==> src/rtl/colnorm_order_sched.sv <==
// Sorted-QR column-order sequencer: per stage, latch norms, scan k..NCOL-1 for the
// minimum norm, issue a k<->min swap and track the cumulative column permutation.
//
// state   | meaning
// IDLE    | waiting for start
// WAIT    | norm_rdy high, waiting for stage norms
// SCAN    | one column per cycle through the shared min compare
// ISSUE   | swap command held until swap_rdy
// DONE    | one-cycle completion pulse
`ifndef COLNORM_WL
`define COLNORM_WL 16
`endif

module colnorm_order_sched #(
   parameter int NCOL = 8,
   parameter int WL   = `COLNORM_WL
) (
   input  logic                 clk,
   input  logic                 rst,
   input  logic                 start,
   output logic                 busy,
   output logic                 done,
   input  logic [NCOL*WL-1:0]   norm_i,
   input  logic                 norm_vld,
   output logic                 norm_rdy,
   output logic                 swap_vld,
   input  logic                 swap_rdy,
   output logic [2:0]           swap_k,
   output logic [2:0]           swap_col,
   output logic [NCOL*3-1:0]    perm_o
);

   localparam logic [2:0] LAST_COL = 3'(NCOL - 1);
   localparam logic [2:0] LAST_K   = 3'(NCOL - 2);

   typedef enum logic [2:0] {S_IDLE, S_WAIT, S_SCAN, S_ISSUE, S_DONE} state_t;

   state_t          state_q, state_d;
   logic [2:0]      k_q, idx_q, ptr_q;
   logic [WL-1:0]   min_q;
   logic [WL-1:0]   norm_q [NCOL];
   logic [2:0]      perm_q [NCOL];

   always_ff @(posedge clk or posedge rst) begin
      if (rst) state_q <= S_IDLE;
      else     state_q <= state_d;
   end

   always_comb begin
      state_d  = state_q;
      busy     = (state_q != S_IDLE);
      done     = (state_q == S_DONE);
      norm_rdy = (state_q == S_WAIT);
      swap_vld = (state_q == S_ISSUE);
      swap_k   = k_q;
      swap_col = idx_q;
      case (state_q)
         S_IDLE:  if (start) state_d = S_WAIT;
         S_WAIT:  if (norm_vld) state_d = S_SCAN;
         S_SCAN:  if (ptr_q == LAST_COL) state_d = S_ISSUE;
         S_ISSUE: if (swap_rdy) state_d = (k_q == LAST_K) ? S_DONE : S_WAIT;
         S_DONE:  state_d = S_IDLE;
         default: state_d = S_IDLE;
      endcase
   end

   always_ff @(posedge clk or posedge rst) begin
      if (rst) begin
         k_q   <= '0;
         idx_q <= '0;
         ptr_q <= '0;
         min_q <= '0;
         for (int j = 0; j < NCOL; j++) begin
            norm_q[j] <= '0;
            perm_q[j] <= 3'(j);
         end
      end else begin
         case (state_q)
            S_IDLE: begin
               if (start) begin
                  k_q <= '0;
                  for (int j = 0; j < NCOL; j++) perm_q[j] <= 3'(j);
               end
            end
            S_WAIT: begin
               if (norm_vld) begin
                  for (int j = 0; j < NCOL; j++) begin
                     norm_q[j] <= norm_i[j*WL +: WL];
                     if (3'(j) == k_q) min_q <= norm_i[j*WL +: WL];
                  end
                  idx_q <= k_q;
                  ptr_q <= k_q + 3'd1;
               end
            end
            S_SCAN: begin
               // strict compare: ascending scan keeps the lowest index on ties
               if (norm_q[ptr_q] < min_q) begin
                  min_q <= norm_q[ptr_q];
                  idx_q <= ptr_q;
               end
               ptr_q <= ptr_q + 3'd1;
            end
            S_ISSUE: begin
               if (swap_rdy) begin
                  perm_q[k_q]   <= perm_q[idx_q];
                  perm_q[idx_q] <= perm_q[k_q];
                  k_q           <= k_q + 3'd1;
               end
            end
            default: ;
         endcase
      end
   end

   always_comb begin
      perm_o = '0;
      for (int j = 0; j < NCOL; j++) perm_o[j*3 +: 3] = perm_q[j];
   end

endmodule

==> config.mk <==
export PLATFORM = ihp-sg13g2
export DESIGN_NAME = colnorm_order_sched
export DESIGN_NICKNAME = d
export VERILOG_FILES = /design/src/rtl/colnorm_order_sched.sv
export SDC_FILE = /design/constraint.sdc
export NUM_CORES = 1
export LEC_CHECK = 0
export CAP_MARGIN = 15
export CORE_MARGIN = 20
export CORE_UTILIZATION = 58
export CTS_BUF_LIST = sg13g2_buf_8
export DETAILED_ROUTE_END_ITERATION = 7
export DONT_BUFFER_PORTS = 1
export PLACE_DENSITY_LB_ADDON = 0.25
export SYNTH_ARGS = -nofsm -noshare
export SYNTH_HDL_FRONTEND = slang
export SYNTH_SLANG_ARGS = --single-unit
export TNS_END_PERCENT = 30
==> constraint.sdc <==
create_clock -name clk -period 4.3 [get_ports clk]
set_clock_uncertainty 0.2 [all_clocks]
set_input_delay 0.86 -clock clk [delete_from_list [all_inputs] [get_ports clk]]
set_output_delay 0.86 -clock clk [all_outputs]
set_load 0.01 [all_outputs]
Word level (Yosys, flattened, before mapping)

Cells that the tools add are included.

Output and inout port bits: 34
Bits in registers: 180
Logic and storage cells: 107

Equality and inequality tests: 19
Magnitude comparators: 6
Bitwise operators: 3
Muxes and demuxes: 43
Add/subtract/negate cells: 2
Reductions and logical operators: 13

Operators by type and width:

| kind                | count |
|---|---|
| $mux 16             | 12 |
| $bmux 16 s3         | 1 |
| $bwmux 24           | 2 |
| $mux 24             | 2 |
| $mux 3              | 16 |
| $pmux 24 s2         | 1 |
| $pmux 16 s2         | 1 |
| $bmux 3 s3          | 2 |
| $demux 3 s3         | 2 |
| $pmux 3 s2          | 3 |
| $lt 16x16->1        | 1 |
| $eq 3x3->1 const A  | 4 |
| $ge 4x4->1 const B  | 3 |
| $not 3->4           | 3 |
| $pmux 3 s4          | 1 |
| $eq 3x3->1 const B  | 3 |
| $ne 9x1->1 const B  | 1 |
| $lt 4x1->1 const B  | 2 |
| $ne 2x2->1 const B  | 4 |
| $reduce_and 4->1    | 2 |
| $add 3x1->3 const B | 2 |
| $eq 2x3->1 const A  | 2 |
| $eq 3x2->1 const B  | 2 |
| $logic_not 3->1     | 2 |
| 8 further kinds     | 12 |

Longest topological paths before layout

Gate-level depths: netlist (run 1).

Depth in word-level cells: 11
Gate-level depth with buffers: 13

Worst setup path before layout (run 1)

OpenSTA, ideal clock, no wires.

Kind: input-to-reg
Start: in norm_vld
End: reg min_q[9]
Required time: 3.978 ns
Path slack: 2.215 ns
Data arrival time: 1.763 ns
Setup time: 0.122 ns
Path buffers: 3
Stages: 9
Cells stage by stage: and2_1 -> buf_1 -> or3_1 -> nor3_2 -> a21o_1 -> a21o_2 -> buf_16 -> buf_16 -> mux2_1

Word-level cells in the longest chain between the ends: 2

RTL lines:

| what                              | line | source |
|---|---|---|
| start, declared                   | 24   | `input logic norm_vld,` |
| $ne 2x2->1 (no source line)       | -    |  |
| $reduce_and 4->1 (no source line) | -    |  |
| end signal, assigned              | 89   | `if (3'(j) == k_q) min_q <= norm_i[j*WL +: WL];` |
| end signal, assigned              | 98   | `min_q <= norm_q[ptr_q];` |
| end, declared                     | 40   | `logic [WL-1:0] min_q;` |

Every way passes these cells.
A chain may end at the register's enable or synchronous reset.

Worst setup path after layout (run 1)

Start: reg ptr_q[1]
End: reg min_q[6]

Word-level cells in the longest chain between the ends: 7

RTL lines:

| what                                          | line   | source |
|---|---|---|
| start, declared                               | 39     | `logic [2:0] k_q, idx_q, ptr_q;` |
| start signal, assigned                        | 92     | `ptr_q <= k_q + 3'd1;` |
| start signal, assigned                        | 101    | `ptr_q <= ptr_q + 3'd1;` |
| $not 3->4 (not written as such) *             | 97, 98 |  |
| $bmux 16 s3 *                                 | 97, 98 |  |
| $mux 16 (not written as such) * (2 in series) | 97, 98 |  |
| $lt 16x16->1                                  | 97     | `if (norm_q[ptr_q] < min_q) begin` |
| $ne 2x2->1 (no source line)                   | -      |  |
| $reduce_and 4->1 (no source line)             | -      |  |

Every way passes the cells marked *; elsewhere a longest branch is shown, timed or not. The select of a mux whose other input is x is not followed.

==> results of run 1 <==
==> layout by cell type, fill, tap and decap left out, drive strengths merged, types with 9 or more instances in the layout <==
| cell type | n |
|---|---|
| and2 | 18 |
| nor2 | 31 |
| o21ai | 97 |
| a22oi | 50 |
| nand3 | 12 |
| mux4 | 54 |
| mux2 | 173 |
| inv | 66 |
| nand2b | 24 |
| nand2 | 65 |
| dfrbpq | 180 |
| buf | 151 |
| a221oi | 10 |
| nor3 | 15 |
| a21oi | 22 |
| a21o | 9 |
==> path summary, 6_finish.rpt <==
check	from	endpoint	slack [ps]	cells past startpoint
worst max-delay path	ptr_q[1]$_DFFE_PP0P_	min_q[6]$_DFFE_PP0P_	1540	11
worst min-delay path	perm_o[19]$_DFFE_PP1P_	perm_o[19]$_DFFE_PP1P_	90	2
worst max register to register	ptr_q[1]$_DFFE_PP0P_	min_q[6]$_DFFE_PP0P_	1540	11
worst min register to register	perm_o[19]$_DFFE_PP1P_	perm_o[19]$_DFFE_PP1P_	90	2
max in group asynchronous	rst	perm_o[9]$_DFFE_PP1P_	2330	5
min in group asynchronous	rst	norm_q[59]$_DFFE_PP0P_	530	1
==> stage by stage <==
step | utilization, % | power [mW] | worst slack (ps) | cells
after floorplan | - | 6.190 | 1478 | 918
after global placement | 59.97 | 6.644 | 1687 | 948
after detailed placement | 59.97 | 6.736 | 1595 | 948
after CTS | 63.89 | 8.079 | 1575 | 1009
after global routing | 63.89 | 8.467 | 1428 | 1009
final | 63.89 | 8.107 | 1545 | 1009
==> worst max-delay path, cell delays in order, from the launching register on <==
cell      delay, ps
dfrbpq_1        240
buf_1           250
buf_1           380
mux4_1          330
mux2_2          170
xnor2_1         120
nor4_2          160
o21ai_1          80
nor3_1          100
a21o_2          170
buf_1           220
mux2_1          210
==> routing by layer <==
| metal | GRT usage [%] | wire, um |
|---|---|---|
| Metal5 | 0 | 39 |
| Metal4 | 0.6137 | 1958 |
| Metal3 | 18.60 | 19350 |
| Metal2 | 27.19 | 20060 |
==> where the power goes <==
part	internal [mW]	switching [mW]
combinational	1.64	1.45
sequential	3.33	0.348
clock	0.843	0.500
==> logic make-up (layout without fill, tap and decap cells) <==
| group | count (synthesis) | after routing | synth area share [%] |
|---|---|---|---|
| AO/OA/AOI/OAI | 188 | 188 | 10.09 |
| flip-flops | 180 | 180 | 47.13 |
| AND/OR/NAND/NOR | 190 | 190 | 8.659 |
| XOR/XNOR | 7 | 7 | 0.5430 |
| buffers and inverters | 126 | 217 | 5.779 |
| multiplexers | 227 | 227 | 27.80 |
==> final cells by class <==
cell class                 instances  area, sq um  area share (%)
clock buffer                      49         1156           5.811
clock inverter                    12        65.32          0.3284
multi-input combinational        612         8814           44.32
inverter                          54        295.7           1.487
sequential                       180         8818           44.33
timing repair buffer             102        740.3           3.722
==> sequential cells by signal, summed over array words and instances (netlist names) <==
register  flops
norm_q      128
perm_o       24
min_q        16
ptr_q         3
state_q       3
swap_col      3
swap_k        3
==> metrics.txt, run 1 <==
status=finished, violations left; failing checks=max-fanout violations; most frequent cell after synthesis=dfrbpq_1; core area=31130 sq um; Worst-Skew Late Latency=310 ps; HP Class=reg -> reg; via count=7738; Reg clk slew, reported paths=30 ps; max-fanout violation count=1; Top FF cell, synth=dfrbpq_1; Worst VDD drop=4618 uV; largest area contributor in the netlist=dfrbpq_1; Area Growth Syn to Fin=6.283%; CP Max Fanout=8; Slew Viols, Final=0; max cap viols=0; top post-synthesis cells by count=dfrbpq_1, mux2_1, o21ai_1, nand2_1; Synth Area per Inst=20.39 sq um; Netlist cell types=35; CTS Buf Count=49; share of cells above drive strength 1=5.847%; antenna violations before repair=0; Total GRT Usage=11.36%; largest net degree at the start of global routing=17; unrepaired setup endpoints after global routing=false; synth top area cells=dfrbpq_1, mux2_1, mux4_1; first-pass GRT wire length=62140 um; postcts setup bufs=0; Initial Utilization=60.11%; Syn Inst Count=918; final hold violations=0; critical path capture point type=flop; Detail Route Antenna Nets=0; Cell Rows=46; sequential share of the synthesized area=47.13%; vias in the first global route=7973; Slew @ Worst Pin=634.3 ps; #FFs+latches synth=180; DR WL/cell=41.04 um; Design Area, Final=19890 sq um; Worst setup SP type=flop; crit path kind=reg -> reg; die area=48240 sq um; vias per inst=7.669; Fin Hold WS=86.75 ps; Die Wd=219.6 um; Final setup viols=0; # fillers=1442; critical path arrival=2730 ps; Max Clock Freq=363.0 MHz; number of port buffers=0; DP Wirelength=32930 um; number of hold buffers added after CTS=0; post-CTS sizing=0; DP Area=18670 sq um; worst endpoint required time=4280 ps; Leak Pwr=842.4 nW; Max H-tree Level=5; Slew Limit Headroom=74.70%; clock tree from TritonCTS=done; minimum clock period=2755 ps; I/O pin cnt=167; Clock Path Buffers=3; yosys warns=1; DR pass1 iterations=5; Iter 0 DRT Violations=591; mapped cell area=18710 sq um; CTS root buf=buf_8; PD cells=407.6 nW/um^2; n_diodes=0; Yosys top cell area share=47.13%; gpl congestion=0.5582; num tapcells=0; Chip Height=219.6 um; Final TNS setup=0 ps; nets@finish=1132; Clock Sink Count=180; Tcrit/Tclk final=64.07%; drt total wl=41410 um; post-synth net total=1051; Overflow after GRT=0; remaining routing DRC violations=0
No activity file was read; power rests on OpenSTA's default activity.
==> inputs of run 2 (changes only) <==
CORE_UTILIZATION = 64   (was 58)
clock period = 2.67 ns   (was 4.3 ns; I/O delays follow)
==> metrics.txt, run 2 (synthesized netlist as in run 1, its figures left out) <==
DP Worst Slack=285.2 ps; slowest CP cell=dfrbpq_1; PD cells=657.3 nW/um^2; Slew Viols, Final=0; number of port buffers=0; Clock Sink Count=180; Metal2 global-route usage=30.28%; Clock Path Buffers=3; P_sw=3.758 mW; # fillers=1168; max reg flops=128; CTS root buf=buf_8; vias in the first global route=8069; Layout Cells excl Fill=1018; nets@finish=1141; gpl congestion=0.5694; antenna violations before repair=0; Detail Route Antenna Nets=0; placed insts=957; Iter 0 DRT Violations=500; crit path kind=reg -> reg; status=finished, violations left; Max Clock Freq=412.8 MHz; via count=7853; GR peak layer=Metal2; Worst setup SP type=flop; hold path startpoint=perm_o[15]$_DFFE_PP1P_; drt total wl=41830 um; DP Area=18790 sq um; Final setup viols=0; P_int=9.397 mW; clock power share=16.4%; Max H-tree Level=5; CTS Buf Count=49; n_diodes=0; reg2reg start=ptr_q[0]$_DFFE_PP0P_; CP Launch Point=ptr_q[0]$_DFFE_PP0P_; final worst slack=247.3 ps; Metal3 Usage GRT=19.85%; max incr delay on CP=340 ps; Slew @ Worst Pin=667.9 ps; DR pass1 iterations=4; Tcrit/Tclk final=90.74%; Flop pwr share=45.4%; most common cell after layout, fill and taps aside=dfrbpq_1; Design Area, Final=20010 sq um; part of the power in combinational logic=38.2%; critical path capture point type=flop; num tapcells=0; Metal2 wire length=21230 um; HP Class=reg -> reg; worst endpoint required time=2660 ps; clock tree from TritonCTS=done; die area=44520 sq um; DR WL Metal3=18900 um; Fin Hold WS=85.32 ps; Reg clk slew, reported paths=30 ps; Die Wd=211.0 um; Final TNS setup=0 ps; CP Max Fanout=8; remaining routing DRC violations=0; final total power=13.16 mW; post-CTS sizing=0; Chip Height=211.0 um; max-fanout violation count=1; Cell Rows=44; post-layout util=70.62%; DR WL/cell=41.09 um; Worst VDD drop=17020 uV; first-pass GRT wire length=62610 um; vias per inst=7.714; sw frac=28.57%; largest net degree at the start of global routing=17; Leak Pwr=669.8 nW; unrepaired setup endpoints after global routing=false; minimum clock period=2423 ps; CP Cell Sequence=buf_2, buf_1, mux2_1, or2_1, nand4_1, nor3_2, a21o_1, a21o_2, buf_1, mux2_1; DP Wirelength=33080 um; max cap viols=0; register with the most flip-flops=norm_q; most frequent cells in the layout=dfrbpq_1, mux2_1, buf_1, o21ai_1; critical path arrival=2410 ps; Overflow after GRT=0; Slew Limit Headroom=73.36%; Metal4 WL=1658 um; number of hold buffers added after CTS=0; Sequential cell area=8818 sq um; core area=28340 sq um; failing checks=max-fanout violations; postcts setup bufs=0; share of cells above drive strength 1=6.876%; footprint of the multi-input gates=8814 sq um; I/O pin cnt=167; Total GRT Usage=12.35%; Worst-Skew Late Latency=310 ps; Area Growth Syn to Fin=6.951%; final hold violations=0; Initial Utilization=66.03%; Metal4 usage=0.4860%
==> run 2: power groups by stage <==
| stage | Clock [mW] | Sequential (mW) | Combinational (mW) |
|---|---|---|---|
| after global routing | 2.27 | 6.06 | 5.37 |
| after detailed placement | 0 | 5.99 | 4.92 |
| after CTS | 2.15 | 5.97 | 4.96 |
| after floorplan | 0 | 5.69 | 4.28 |
| after global placement | 0 | 5.96 | 4.79 |
| final | 2.16 | 5.97 | 5.02 |
==> run 2: final timing paths <==
check,endpoint,cells past startpoint,slack (ps)
max,min_q[10]$_DFFE_PP0P_,10,250
min,perm_o[15]$_DFFE_PP1P_,2,90
max reg2reg,min_q[10]$_DFFE_PP0P_,10,250
min reg2reg,perm_o[15]$_DFFE_PP1P_,2,90
max in group asynchronous,norm_q[95]$_DFFE_PP0P_,4,1260
min in group asynchronous,norm_q[122]$_DFFE_PP0P_,1,230
==> run 2: critical path: cells and delay by family (launching register included) <==
kind / cells / cell delay [ps]
flops: 1 / 340
mux: 2 / 420
simple gates: 3 / 420
compound gates: 2 / 240
buf+inv: 3 / 670
==> run 2: routing by layer <==
| metal | up-vias | share of wire [%] |
|---|---|---|
| Metal2 | 3856 | 51 |
| Metal3 | 267 | 45 |
| Metal4 | 4 | 4.0 |
| Metal1 | 3726 | - |
| Metal5 | - | 0.086 |
==> run 2: layout make-up <==
type | count | area share (%)
clock inverters | 12 | 0.3264
inverters | 54 | 1.478
clock buffers | 49 | 5.775
flip-flops and latches | 180 | 44.06
multi-input cells | 612 | 44.04
repair buffers | 111 | 4.324
==> inputs of run 3 (changes only) <==
--- a/constraint.sdc
+++ b/constraint.sdc
@@ -3,3 +3,3 @@
 set_input_delay 0.534 -clock clk [delete_from_list [all_inputs] [get_ports clk]]
 set_output_delay 0.534 -clock clk [all_outputs]
-set_load 0.01 [all_outputs]
+set_load 0.005 [all_outputs]
==> metrics.txt, run 3 (synthesized netlist as in run 1, its figures left out) <==
status=finished, violations left; failing checks=max-fanout violations; reg2reg start=ptr_q[2]$_DFFE_PP0P_; register with the most flip-flops=norm_q; CP Max Fanout=8; internal reg-to-reg setup slack=220 ps; number of hold buffers added after CTS=0; Area Growth Syn to Fin=6.990%; Max H-tree Level=5; # fillers=1183; Worst-Skew Late Latency=310 ps; first-pass GRT wire length=62990 um; Metal2 wire length=20790 um; vias in the first global route=8215; critical path arrival=2430 ps; unrepaired setup endpoints after global routing=false; DR pass1 iterations=5; worst endpoint required time=2660 ps; clock tree from TritonCTS=done; crit path kind=reg -> reg; Cell Rows=44; most common cell after layout, fill and taps aside=dfrbpq_1; CTS root buf=buf_8; Tcrit/Tclk final=91.61%; Worst setup SP type=flop; post-CTS sizing=0; DR WL Metal3=19000 um; CTS Buf Count=49; Critical Path Sink=min_q[11]$_DFFE_PP0P_; r2r endpoint=min_q[11]$_DFFE_PP0P_; Final TNS setup=0 ps; Worst Hold Depth=2; most frequent cells in the layout=dfrbpq_1, mux2_1, buf_1, o21ai_1; number of port buffers=0; Slew Viols, Final=0; DP Area=18800 sq um; HP Class=reg -> reg; CP Cell Sequence=buf_1, mux4_1, mux2_2, xnor2_1, nand4_1, nor3_2, a21o_1, a21o_2, buf_1, mux2_1; Flop pwr share=45.4%; reg2reg path depth=10; Slew @ Worst Pin=626.5 ps; Overflow after GRT=0; sw frac=28.44%; final worst slack=224.1 ps; slowest CP cell=buf_1; core area=28340 sq um; placed insts=957; critical path capture point type=flop; Metal4 WL=1941 um; Max Clock Freq=408.8 MHz; Reg clk slew, reported paths=30 ps; P_int=9.398 mW; I/O pin cnt=167; gpl congestion=0.5670; max cap viols=0; clock power share=16.5%; Layout Cells excl Fill=1018; remaining routing DRC violations=0; Detail Route Antenna Nets=0; antenna violations before repair=0; Worst VDD drop=10360 uV; num tapcells=0; minimum clock period=2446 ps; Clock Path Buffers=3; die area=44520 sq um; P_sw=3.735 mW; share of cells above drive strength 1=6.974%; Most common cell on crit path=buf_1; largest net degree at the start of global routing=17; Clock Sink Count=180; Die Wd=211.0 um; DP Wirelength=32980 um; PD cells=656.0 nW/um^2; DP Worst Slack=293.3 ps; Chip Height=211.0 um; nets@finish=1141; drt total wl=41790 um; max incr delay on CP=290 ps; via count=7930; n_diodes=0; CP Launch Point=ptr_q[2]$_DFFE_PP0P_; Initial Utilization=66.03%; Leak Pwr=669.7 nW; Final setup viols=0; Max Used Layer=Metal5; Slew Limit Headroom=75.01%; final total power=13.13 mW; final hold violations=0; vias per inst=7.790; max reg flops=128; DR WL/cell=41.05 um; Total GRT Usage=12.39%; part of the power in combinational logic=38.1%; Iter 0 DRT Violations=669; Design Area, Final=20020 sq um; postcts setup bufs=0; max-fanout violation count=1
run 3: changes by cell type in the layout (fill, tap and decap cells not counted):
| cell | before | now |
|---|---|---|
| buf_1 | 100 | 99 |
| buf_4 | 2 | 3 |
run 3: how the worst min path moves through the flow:
stage	endpoint	startpoint
2_1_floorplan	norm_q[33]$_DFFE_PP0P_	norm_q[33]$_DFFE_PP0P_
3_3_place_gp	norm_q[33]$_DFFE_PP0P_	norm_q[33]$_DFFE_PP0P_
3_5_place_dp	norm_q[29]$_DFFE_PP0P_	norm_q[29]$_DFFE_PP0P_
4_1_cts	perm_o[9]$_DFFE_PP1P_	perm_o[9]$_DFFE_PP1P_
5_1_grt	state_q[0]$_DFFE_PP0P_	swap_rdy
6_report	perm_o[9]$_DFFE_PP1P_	perm_o[9]$_DFFE_PP1P_
run 3: final cells by class:
cell class              count  area (sq um)  area share, %
clock buffers              49          1156          5.773
clock inverters            12         65.32         0.3262
inverters                  54         295.7          1.477
multi-input cells         612          8814          44.02
flip-flops and latches    180          8818          44.04
repair buffers            111         872.7          4.359
run 3: critical path, delay by kind of cell, from the launching register on:
kind	cells	cell delay [ps]
mux	3	570
buf+inv	2	520
simple gates	2	410
flops	1	280
compound gates	2	240
xor+xnor	1	100
run 3: power by group through the flow:
stage | logic, mW | clock network [mW] | registers [mW]
after floorplan | 4.27 | 0 | 5.68
final | 5.00 | 2.17 | 5.96
after detailed placement | 4.91 | 0 | 5.98
after CTS | 4.94 | 2.16 | 5.96
after global placement | 4.77 | 0 | 5.95
after global routing | 5.36 | 2.28 | 6.06
run 3: metal layers:
metal / global-route usage [%] / up-vias
Metal5: 0 / -
Metal4: 0.6050 / 13
Metal3: 19.99 / 317
Metal2: 30.16 / 3870
Metal1: - / 3730
run 3: stage by stage:
step                hold slack, ps  util, %
floorplan                    62.18        -
global placement             74.26    66.34
detailed placement           78.75    66.34
CTS                          85.92    70.65
global route                 92.29    70.65
finish                       85.31    70.65
